File: src/rtl/fetch_pkg.sv
// fetch_pkg: shared definitions for the instruction-fetch stage.
// State encoding and the fetch packet carried from memory to decode.
package fetch_pkg;

    localparam logic [2:0] FS_IDLE = 3'd0;
    localparam logic [2:0] FS_REQ  = 3'd1;
    localparam logic [2:0] FS_WAIT = 3'd2;
    localparam logic [2:0] FS_KILL = 3'd3;
    localparam logic [2:0] FS_HOLD = 3'd4;

    localparam int PKT_W = 96;

    typedef enum logic [2:0] {
        ST_IDLE = FS_IDLE,
        ST_REQ  = FS_REQ,
        ST_WAIT = FS_WAIT,
        ST_KILL = FS_KILL,
        ST_HOLD = FS_HOLD
    } fetch_state_t;

    typedef struct packed {
        logic [31:0] inst;
        logic [31:0] pc;
        logic [31:0] pc4;
    } fetch_pkt_t;

endpackage

File: src/rtl/fetch_skid_buf.sv
// fetch_skid_buf: one-entry buffer for a fetch packet that arrived while
// the decode slot was occupied and stalled.
module fetch_skid_buf
    import fetch_pkg::*;
(
    input  logic             clk,
    input  logic             rst,
    input  logic             wr,
    input  logic             rd,
    input  logic             clr,
    input  logic [PKT_W-1:0] din,
    output logic             valid,
    output logic [PKT_W-1:0] dout
);

    // Flush wins over a write; a read empties the entry.
    always_ff @(posedge clk) begin
        if (rst || clr) begin
            valid <= 1'b0;
            dout  <= '0;
        end else if (wr) begin
            valid <= 1'b1;
            dout  <= din;
        end else if (rd) begin
            valid <= 1'b0;
        end
    end

endmodule

File: src/rtl/inst_fetch.sv
// inst_fetch: fetch stage between the PC register and decode.
// Single-outstanding imem handshake, registered output slot, one-entry skid.
module inst_fetch
    import fetch_pkg::*;
(
    input  logic        clk,
    input  logic        rst,
    input  logic [31:0] pc_i,
    input  logic [31:0] pc_plus4_i,
    input  logic        ce_i,
    input  logic        branch_flag_i,
    input  logic        id_stall_i,
    output logic        imem_req_o,
    output logic [31:0] imem_addr_o,
    input  logic        imem_gnt_i,
    input  logic        imem_rvalid_i,
    input  logic [31:0] imem_rdata_i,
    output logic        fetch_stall_o,
    output logic        id_valid_o,
    output logic [31:0] id_inst_o,
    output logic [31:0] id_pc_o,
    output logic [31:0] id_pc_plus4_o
);

    fetch_state_t     state;
    fetch_state_t     state_nxt;
    logic [31:0]      req_pc;
    logic [31:0]      req_pc4;
    logic             in_wait;
    logic             accept;
    logic             slot_free;
    logic             skid_wr;
    logic             skid_rd;
    logic             skid_valid;
    logic [PKT_W-1:0] skid_dout;
    fetch_pkt_t       resp_pkt;
    fetch_pkt_t       skid_pkt;

    assign in_wait   = (state == ST_WAIT);
    assign accept    = in_wait && imem_rvalid_i && !branch_flag_i;
    assign slot_free = !id_valid_o || !id_stall_i;
    assign skid_wr   = accept && !slot_free;
    assign skid_rd   = (state == ST_HOLD) && !id_stall_i && !branch_flag_i;
    assign resp_pkt  = '{inst: imem_rdata_i, pc: req_pc, pc4: req_pc4};
    assign skid_pkt  = fetch_pkt_t'(skid_dout);

    assign imem_req_o  = (state == ST_REQ);
    assign imem_addr_o = imem_req_o ? pc_i : 32'd0;

    // The PC advances only on an accepted response or a branch redirect.
    assign fetch_stall_o = !rst && !branch_flag_i
                           && !(in_wait && imem_rvalid_i);

    fetch_skid_buf u_skid (
        .clk   (clk),
        .rst   (rst),
        .wr    (skid_wr),
        .rd    (skid_rd),
        .clr   (branch_flag_i),
        .din   (resp_pkt),
        .valid (skid_valid),
        .dout  (skid_dout)
    );

    // State register.
    always_ff @(posedge clk) begin
        if (rst) begin
            state <= ST_IDLE;
        end else begin
            state <= state_nxt;
        end
    end

    // Next-state logic for the request/response handshake.
    always_comb begin
        state_nxt = state;
        unique case (state)
            ST_IDLE: begin
                if (ce_i) state_nxt = ST_REQ;
            end
            ST_REQ: begin
                if (imem_gnt_i) begin
                    state_nxt = branch_flag_i ? ST_KILL : ST_WAIT;
                end
            end
            ST_WAIT: begin
                if (imem_rvalid_i) begin
                    if (branch_flag_i || slot_free) state_nxt = ST_REQ;
                    else                            state_nxt = ST_HOLD;
                end else if (branch_flag_i) begin
                    state_nxt = ST_KILL;
                end
            end
            ST_KILL: begin
                if (imem_rvalid_i) state_nxt = ST_REQ;
            end
            ST_HOLD: begin
                if (branch_flag_i || !id_stall_i) state_nxt = ST_REQ;
            end
            default: state_nxt = ST_IDLE;
        endcase
    end

    // Capture the PC pair of the request memory has just accepted.
    always_ff @(posedge clk) begin
        if (rst) begin
            req_pc  <= 32'd0;
            req_pc4 <= 32'd0;
        end else if (imem_req_o && imem_gnt_i) begin
            req_pc  <= pc_i;
            req_pc4 <= pc_plus4_i;
        end
    end

    // Output slot: flush on branch, drain skid first, else take a response.
    always_ff @(posedge clk) begin
        if (rst || branch_flag_i) begin
            id_valid_o    <= 1'b0;
            id_inst_o     <= 32'd0;
            id_pc_o       <= 32'd0;
            id_pc_plus4_o <= 32'd0;
        end else if (!id_stall_i) begin
            if (skid_valid) begin
                id_valid_o    <= 1'b1;
                id_inst_o     <= skid_pkt.inst;
                id_pc_o       <= skid_pkt.pc;
                id_pc_plus4_o <= skid_pkt.pc4;
            end else if (accept) begin
                id_valid_o    <= 1'b1;
                id_inst_o     <= resp_pkt.inst;
                id_pc_o       <= resp_pkt.pc;
                id_pc_plus4_o <= resp_pkt.pc4;
            end else begin
                id_valid_o    <= 1'b0;
            end
        end else if (accept && !id_valid_o) begin
            id_valid_o    <= 1'b1;
            id_inst_o     <= resp_pkt.inst;
            id_pc_o       <= resp_pkt.pc;
            id_pc_plus4_o <= resp_pkt.pc4;
        end
    end

endmodule
File: config.mk
export PLATFORM = asap7
export DESIGN_NAME = inst_fetch
export DESIGN_NICKNAME = d
export VERILOG_FILES = /design/src/rtl/fetch_pkg.sv /design/src/rtl/fetch_skid_buf.sv /design/src/rtl/inst_fetch.sv
export SDC_FILE = /design/constraint.sdc
export NUM_CORES = 1
export LEC_CHECK = 0
export BUFFER_PORTS_ARGS = -buffer_cell BUFx2_ASAP7_75t_R
export CORE_ASPECT_RATIO = 1.2
export CORE_MARGIN = 0.75
export CORE_UTILIZATION = 40
export CORNER = WC
export DETAILED_ROUTE_END_ITERATION = 8
export GPL_ROUTABILITY_DRIVEN = 0
export GPL_TIMING_DRIVEN = 0
export HOLD_SLACK_MARGIN = 6.0
export PLACE_DENSITY = 0.63
export SETUP_SLACK_MARGIN = 30.0
export SYNTH_ARGS = -nofsm -noshare
export SYNTH_HDL_FRONTEND = slang
export SYNTH_SLANG_ARGS = --single-unit
File: constraint.sdc
# times in ps, capacitances in fF
create_clock -name clk -period 734 [get_ports clk]
set_input_delay 146.8 -clock clk [delete_from_list [all_inputs] [get_ports clk]]
set_output_delay 146.8 -clock clk [all_outputs]
set_load 1 [all_outputs]
==> results.toml, run 1 <==
[global_route]
grt_max_degree = 25
overflow = 0
grt_pass1_vias = 12100
grt_pass1_wl_um = 6250
track_usage_pct = 9.25

[timing]
tns_ps = 0
max_freq_mhz = 1490
finalSetupViolCount = 0
finalClockSkew_ps = 10.8
relSlewSlack_pct = 68.1
slew_violations = 0
period_needed_ps = 671
period_share_pct = 91.4
rsz0062_at_grt = "no"
finalHoldViolations = 0
worst_pin_slew_ps = 102

[placed_design]
hpwl_um = 2970
port_buffers = 231

[synth]
synth_top_cell_by_area = "DFFHQNx1"
synth_cell_types = 26
synth-seq-area-share_pct = 41.7
synth_top_area_share_pct = 41.7
syn_inst = 1479
synthFlopType = "DFFHQNx1"
netlist_area_um2 = 183
synth_commonest_cells = "DFFHQNx1, OA211x2, BUFx2"
synth_seq_cells = 261
ys_async_sr_fraction_pct = 0
synth.area.top_cells = "DFFHQNx1, OA211x2, BUFx2, NAND2x1, OA21x2"
syn_avg_cell_area_um2 = 0.124
ys_warn_count = 1
syn_nets = 1582
synthMostInstantiatedCell = "DFFHQNx1"

[clock_tree]
cts.sinks = 261
clk_pin_slew_worst_paths_ps = 24
h-tree-depth = 1
clk_latency_ps = 120
cts_root_buf = "BUFx8"
cts_tree = "done"
clock_path_buffers = 3
cts_buffers = 16

[setup_path]
critPathKind = "reg -> out"
crit_top_cell = "BUFx2"
cp-start-kind = "flop"
crit_start = "state[2]"
cp_num_buf_inv = 4
r2r_start = "state[1]"
crit_fanout = 10
end_kind = "primary output"
crit_chain = "BUFx2 > AND3x2 > BUFx3 > BUFx2 > AND2x2 > BUFx2"
cp_data_required_time_ps = 587
cpPeakStageDelay_ps = 85
slowest_stage = "DFFHQNx1"
r2r_setup_slack_ps = 256
critical_path_arrival_ps = 524
worst_path_dominant_cell_family = "buffers and inverters"

[detailed_routing]
routed_wl_um = 4070
drt-initial-drc-count = 262
dr.pass1.iters = 3
final_antenna_net_count = 0
drc_errors = 0
vias = 12800
wl_per_cell_um = 2.13
viasPerCell = 6.70

[floorplan]
pin_count = 234
die_w_um = 21.0
core.rowCount = 86
core_area_um2 = 453
die_y_um = 24.9
die_area_um2 = 523
start_util_pct = 40.4

[min_path]
min-delay-start = "branch_flag_i"
min_path_type = "in -> reg"

[layout]
syn_to_final_growth_pct = 15.8
diodes = 0
final_nets = 1833
final_layout_size_suffix_gt1_share_pct = 53.8
fillCellCount = 2372

[status]
status = "finished, final reports clean"

[job]
drv_cap = 0

[power]
p_total_mw = 0.682
vdd_ir_drop_max_mv = 1.53
leakagePower_nw = 3330
pwr_density_cell_mw_per_mm2 = 3230
==> power by group <==
part	leakage (nW)	switching, mW	internal (mW)	total [mW]
logic	2530	0.0356	0.0389	0.0771
clock network	139	0.117	0.142	0.259
registers	664	0.00229	0.344	0.347
==> cell families (layout without fill, tap and decap cells) <==
| kind of cell | count (synthesis) | in the layout | synth area share, % |
|---|---|---|---|
| flip-flops | 261 | 261 | 41.7 |
| buffers and inverters | 447 | 707 | 16.2 |
| AND/OR/NAND/NOR | 341 | 341 | 16.5 |
| AO/OA/AOI/OAI | 430 | 430 | 25.6 |
==> timing repair <==
| item | in CTS | in global routing |
|---|---|---|
| setup endpoints to repair | 29 | 6 |
| hold buffers | 0 | 0 |
| gates resized for setup | 2 | 0 |
| setup buffers | 0 | 2 |
==> path summary, 6_finish.rpt <==
| path | end | cells after the start |
|---|---|---|
| worst max-delay path | imem_addr_o[4] | 6 |
| worst min-delay path | u_skid.valid | 2 |
| worst max register to register | id_pc_o[17] | 7 |
| worst min register to register | u_skid.valid | 2 |
==> metrics by stage <==
| stage | setup slack [ps] | instances | utilization (%) | hold WS [ps] | instance area, µm² |
|---|---|---|---|---|---|
| final | 63.2 | 1911 | 46.7 | 41.3 | 212 |
| after global routing | 30.8 | 1911 | 46.7 | 37.4 | 212 |
| after detailed placement | 42.4 | 1882 | 45.2 | 109 | 205 |
| after CTS | 42.6 | 1909 | 46.7 | 38.7 | 211 |
| after floorplan | 183 | 1479 | - | 106 | 183 |
| after global placement | 50.2 | 1882 | 45.2 | 111 | 205 |
==> metal layers <==
metal	wire, µm	up-vias	track usage (%)
M1	-	5203	-
M2	1680	6892	21.7
M3	1970	548	19.2
M4	263	160	1.58
M5	159	0	2.33
M6	0	0	0
M7	0	-	0
==> registers in the layout (all words and copies together), names as in the netlist <==
signal,flops
req_pc4,32
state,3
req_pc,32
u_skid.valid,1
id_pc_o,32
id_pc_plus4_o,32
u_skid.dout,96
id_inst_o,32
id_valid_o,1
==> layout make-up <==
type / count / area, µm² / share of cell area (%)
Sequential cell: 261 / 76.1 / 36.0
Buffer: 278 / 22.3 / 10.5
Tap cell: 172 / 5.02 / 2.37
Inverter: 169 / 7.42 / 3.51
Timing Repair Buffer: 233 / 17.0 / 8.03
Multi-Input combinational cell: 771 / 77.0 / 36.4
Clock inverter: 2 / 0.452 / 0.214
Clock buffer: 25 / 6.31 / 2.98
==> cell usage in the layout, fill, tap and decap left out, types with 2 or more instances in the layout <==
cell type / count
NOR2x1: 102
BUFx3: 17
OR3x1: 2
BUFx4f: 4
BUFx2: 485
OA211x2: 257
NAND2x1: 197
AO21x1: 67
BUFx16f: 14
BUFx6f: 2
OA21x2: 101
BUFx12f: 8
BUFx8: 3
AND2x2: 34
INVx1: 167
BUFx10: 2
DFFHQNx1: 261
INVx2: 2
==> worst reg2reg max path, stage by stage (launching register included) <==
cell and delay (ps):
DFFHQNx1 114, INVx2 41, AND5x2 71, AO21x2 47
BUFx6f 43, BUFx2 55, OA211x2 54, OA21x2 33
Power figures use the tool's default switching activity.
==> run 2: changes to the inputs <==
Settings changed: CAP_MARGIN from default to 20, MAX_ROUTING_LAYER from default to M5.
==> results.toml, run 2 (same netlist as run 1, synthesis figures left out) <==
[global_route]
track_usage_pct = 12.0
overflow = 0
grt_pass1_wl_um = 6260
grt_max_degree = 25
grt_pass1_vias = 12000

[timing]
finalHoldViolations = 0
rsz0062_at_grt = "no"
slew_violations = 0
tns_ps = 0
finalClockSkew_ps = 10.7
period_needed_ps = 672
period_share_pct = 91.6
worst_pin_slew_ps = 98.5
whs_ps = 41.5
finalSetupViolCount = 0
max_freq_mhz = 1490
relSlewSlack_pct = 69.2
setup_slack_ps = 61.6

[layout]
regMostFlops = "u_skid.dout"
syn_to_final_growth_pct = 15.8
final_nets = 1833
diodes = 0
largest_reg_flops = 96
final_layout_size_suffix_gt1_share_pct = 53.8
final_cells = 1911
final_cell_mix = "BUFx2, DFFHQNx1, OA211x2, NAND2x1, INVx1"
post-route-util_pct = 46.7
layout_commonest_cell = "BUFx2"

[clock_tree]
cts_root_buf = "BUFx8"
cts_buffers = 16
cts.sinks = 261
h-tree-depth = 1
clk_pin_slew_worst_paths_ps = 24
clk_latency_ps = 120
cts_tree = "done"
clock_path_buffers = 3

[setup_path]
crit_fanout = 10
critical_path_arrival_ps = 526
cp_data_required_time_ps = 587
end_kind = "primary output"
critPathKind = "reg -> out"
cp-start-kind = "flop"
r2r_setup_slack_ps = 260

[floorplan]
core.rowCount = 86
die_y_um = 24.9
core_area_um2 = 453
die_w_um = 21.0
pin_count = 234
start_util_pct = 40.4
die_area_um2 = 523

[detailed_routing]
drc_errors = 0
routed_wl_um = 4070
wl_per_cell_um = 2.13
vias = 12700
wl_m4_um = 234
final_antenna_net_count = 0
wl_m3_um = 1970
viasPerCell = 6.67
m2_length_um = 1700
drt-initial-drc-count = 289
dr.pass1.iters = 3

[placed_design]
port_buffers = 231
hpwl_um = 2970
post-place-ws_ps = 42.3
placed_cells = 1882

[status]
status = "finished, final reports clean"

[power]
leakagePower_nw = 3330
vdd_ir_drop_max_mv = 1.53
pwr_density_cell_mw_per_mm2 = 3220

[min_path]
min_path_type = "in -> reg"

[job]
drv_cap = 0
==> run 2: critical path: stages (launching register included) <==
cell and delay, ps:
DFFHQNx1 85, BUFx2 58, AND3x2 77, BUFx3 57, BUFx2 57, AND2x2 39
BUFx2 28
==> run 2: area by class of cell <==
class | instances | area [µm²]
inverter | 169 | 7.42
multi-input combinational | 771 | 77.0
buffer | 278 | 22.3
clock buffer | 25 | 6.31
timing repair buffer | 233 | 17.0
sequential | 261 | 76.1
clock inverter | 2 | 0.452
fill | 2372 | 241
tap | 172 | 5.02
==> run 2: per-layer routing <==
layer | GRT usage (%) | vias to the layer above | part of all wire (%)
M3 | 19.2 | 508 | 48
M1 | - | 5203 | -
M5 | 2.34 | 0 | 4.0
M6 | - | 0 | 0
M4 | 1.46 | 169 | 5.8
M7 | - | - | 0
M2 | 21.9 | 6858 | 42
==> run 2: stage by stage <==
step / total power [mW] / area, µm²
global placement: 0.434 / 205
global route: 0.700 / 212
CTS: 0.687 / 211
floorplan: 0.413 / 183
detailed placement: 0.435 / 205
finish: 0.682 / 212
==> run 2: worst paths after layout <==
check,startpoint,cells past startpoint,endpoint
min,branch_flag_i,2,u_skid.valid
max reg2reg,state[1],7,id_pc_o[17]
min reg2reg,u_skid.valid,2,u_skid.valid
max,state[2],6,imem_addr_o[4]
==> run 2: timing repair <==
item,4_1_cts,5_1_grt
endpoints found under the setup margin,29,6
gates resized for setup,2,0
setup buffers,0,2
hold buffers,0,0
==> run 2: power breakdown <==
group	internal (mW)	switching, mW	leakage, nW
Sequential	0.344	0.00229	664
Clock	0.142	0.117	139
Combinational	0.0389	0.0356	2530
==> run 3: changes to the inputs <==
Settings changed: CAP_MARGIN 20 to default, CORE_MARGIN 0.75 to default, SYNTH_HIERARCHICAL from default to 1, SYNTH_MINIMUM_KEEP_SIZE from default to 0.
==> results.toml, run 3 <==
[status]
status = "finished, final reports clean"

[layout]
fillCellCount = 2632
final_layout_size_suffix_gt1_share_pct = 48.6
final_nets = 2031
syn_to_final_growth_pct = 14.2
largest_reg_flops = 96
final_area_um2 = 226
layout_commonest_cell = "BUFx2"
ff_latch_area_um2 = 76.1
multi_input_area_um2 = 82.5
diodes = 0
final_cell_mix = "BUFx2, INVx1, DFFHQNx1, AO21x1, OA211x2"
regMostFlops = "u_skid/dout"

[synth]
syn_nets = 1780
synth_top_area_share_pct = 38.5
synth_top_cell_by_area = "DFFHQNx1"
synth_seq_cells = 261
synthMostInstantiatedCell = "INVx1"
synth-seq-area-share_pct = 38.5
synth_commonest_cells = "INVx1, DFFHQNx1, AO21x1"
ys_async_sr_fraction_pct = 0
synth.area.top_cells = "DFFHQNx1, OA211x2, AO21x1, AND2x2, INVx1"
netlist_area_um2 = 198
syn_avg_cell_area_um2 = 0.118
ys_warn_count = 33
syn_inst = 1677
synthFlopType = "DFFHQNx1"
synth_cell_types = 26

[detailed_routing]
final_antenna_net_count = 0
routed_wl_um = 4450
viasPerCell = 6.49
drc_errors = 0
vias = 13700
dr.pass1.iters = 4
wl_per_cell_um = 2.10
drt-initial-drc-count = 150

[placed_design]
hpwl_um = 3330
placed_area_um2 = 220
port_buffers = 233

[setup_path]
crit_top_cell = "BUFx2"
crit_chain = "INVx1 > AND3x1 > BUFx3 > BUFx6f > BUFx2 > AND2x2 > BUFx2"
crit_start = "state[0]"
slowest_stage = "DFFHQNx1"
cp_num_buf_inv = 5
timing.rr.end = "id_inst_o[24]"
cp_data_required_time_ps = 587
end_kind = "primary output"
r2r_setup_slack_ps = 255
reg2reg_depth = 8
cpPeakStageDelay_ps = 96
crit_fanout = 10
critical_path_arrival_ps = 513
worst_path_dominant_cell_family = "buffers and inverters"
cp-start-kind = "flop"
critPathKind = "reg -> out"
r2r_start = "u_skid/valid"

[clock_tree]
post-cts-setup-buffers = 0
clk_latency_ps = 123
cts_tree = "done"
clk_pin_slew_worst_paths_ps = 24
cts_root_buf = "BUFx8"
h-tree-depth = 1
cts_buffers = 16
cts_hold_buffers = 0
cts.sinks = 261
clock_path_buffers = 3

[power]
p_int_mw = 0.559
pwr_density_cell_mw_per_mm2 = 3300
p_switching_mw = 0.182
switching_share_pct = 24.4
clockPowerShare_pct = 32.0
leakagePower_nw = 3770
sequentialPowerShare_pct = 48.6
pwr-share-comb_pct = 19.5
vdd_ir_drop_max_mv = 1.74

[timing]
worst_pin_slew_ps = 159
finalSetupViolCount = 0
period_needed_ps = 660
finalHoldViolations = 0
relSlewSlack_pct = 50.3
tns_ps = 0
finalClockSkew_ps = 10.7
rsz0062_at_grt = "no"
max_freq_mhz = 1520
slew_violations = 0
period_share_pct = 89.9

[floorplan]
core_area_um2 = 487
die_area_um2 = 587
die_w_um = 22.3
die_y_um = 26.3
core.rowCount = 89
pin_count = 234
start_util_pct = 40.6

[global_route]
grt_pass1_wl_um = 6790
grt_pass1_vias = 12800
grt_max_degree = 22
track_usage_pct = 11.6
overflow = 0

[min_path]
min_path_type = "in -> reg"
min-delay-start = "rst"
min_to = "state[1]"
whs_path_depth = 2

[job]
drv_cap = 0
[run 3: changes by cell type in the layout (fill, tap and decap cells not counted), sizes merged, moves of 3 or more]
cell   previous run  this run
AND2             34       132
INV             170       264
OA211           257       161
AO21             68       164
NAND2           198       102
BUF             536       543
OR4               1         4
AND3              1        97
[run 3: final cells by class]
| class | count | area share (%) |
|---|---|---|
| timing repair buffer | 233 | 7.53 |
| sequential | 261 | 33.7 |
| inverter | 264 | 5.13 |
| multi-input combinational | 867 | 36.6 |
| clock buffer | 25 | 2.58 |
| tap | 178 | 2.30 |
| buffer | 285 | 12.2 |
[run 3: worst max path at each step]
stage / end / slack, ps / cells after the start
4_1_cts: imem_addr_o[21] / 36 / 7
3_5_place_dp: imem_addr_o[22] / 128 / 7
6_report: imem_addr_o[21] / 74 / 7
3_3_place_gp: imem_addr_o[22] / 133 / 7
2_1_floorplan: imem_addr_o[22] / 250 / 6
5_1_grt: imem_addr_o[18] / 46 / 7
[run 3: metal layers]
metal  GRT usage [%]  up-vias  routed length, µm
M1                 -     5690                  -
M2              21.1     7335               1930
M3              17.8      556               2080
M4              2.28      122                296
M5              2.18        0                145
M6                 -        0                  0
M7                 -        -                  0
[run 3: through the flow]
stage	instances	utilization, %	power (mW)	worst slack (ps)	hold WS (ps)
after floorplan	1677	-	0.483	250	103
after global placement	2088	45.2	0.518	133	108
after detailed placement	2088	45.2	0.518	128	107
after CTS	2113	46.4	0.751	35.9	57.4
after global routing	2113	46.4	0.767	46.4	51.7
final	2113	46.4	0.745	74.3	62.5
[run 3: repair_timing]
item / in CTS / in global routing
pin swaps: 0 / 0
resized for setup: 3 / 2
cloned: 0 / 0
setup endpoints to repair: 30 / 27
[run 3: kinds of logic (layout without fill, tap and decap cells)]
family | count (synthesis) | count (layout) | share of synthesized area [%]
buf+inv | 549 | 807 | 19.7
simple gates | 440 | 440 | 19.6
compound gates | 427 | 427 | 22.1
flops | 261 | 261 | 38.5
[run 3: power by group through the flow]
stage               Clock, mW  Combinational (mW)  Sequential (mW)
CTS                     0.242               0.147            0.362
finish                  0.238               0.145            0.362
floorplan                   0               0.111            0.372
global placement            0               0.145            0.373
detailed placement          0               0.145            0.373
global route            0.252               0.154            0.362
[run 3: worst reg2reg max path, delay by kind of cell (launching register included)]
| family | cells | stage delay (ps) |
|---|---|---|
| AND/OR/NAND/NOR | 1 | 56 |
| flip-flops | 1 | 86 |
| buffers and inverters | 5 | 233 |
| AO/OA/AOI/OAI | 2 | 86 |
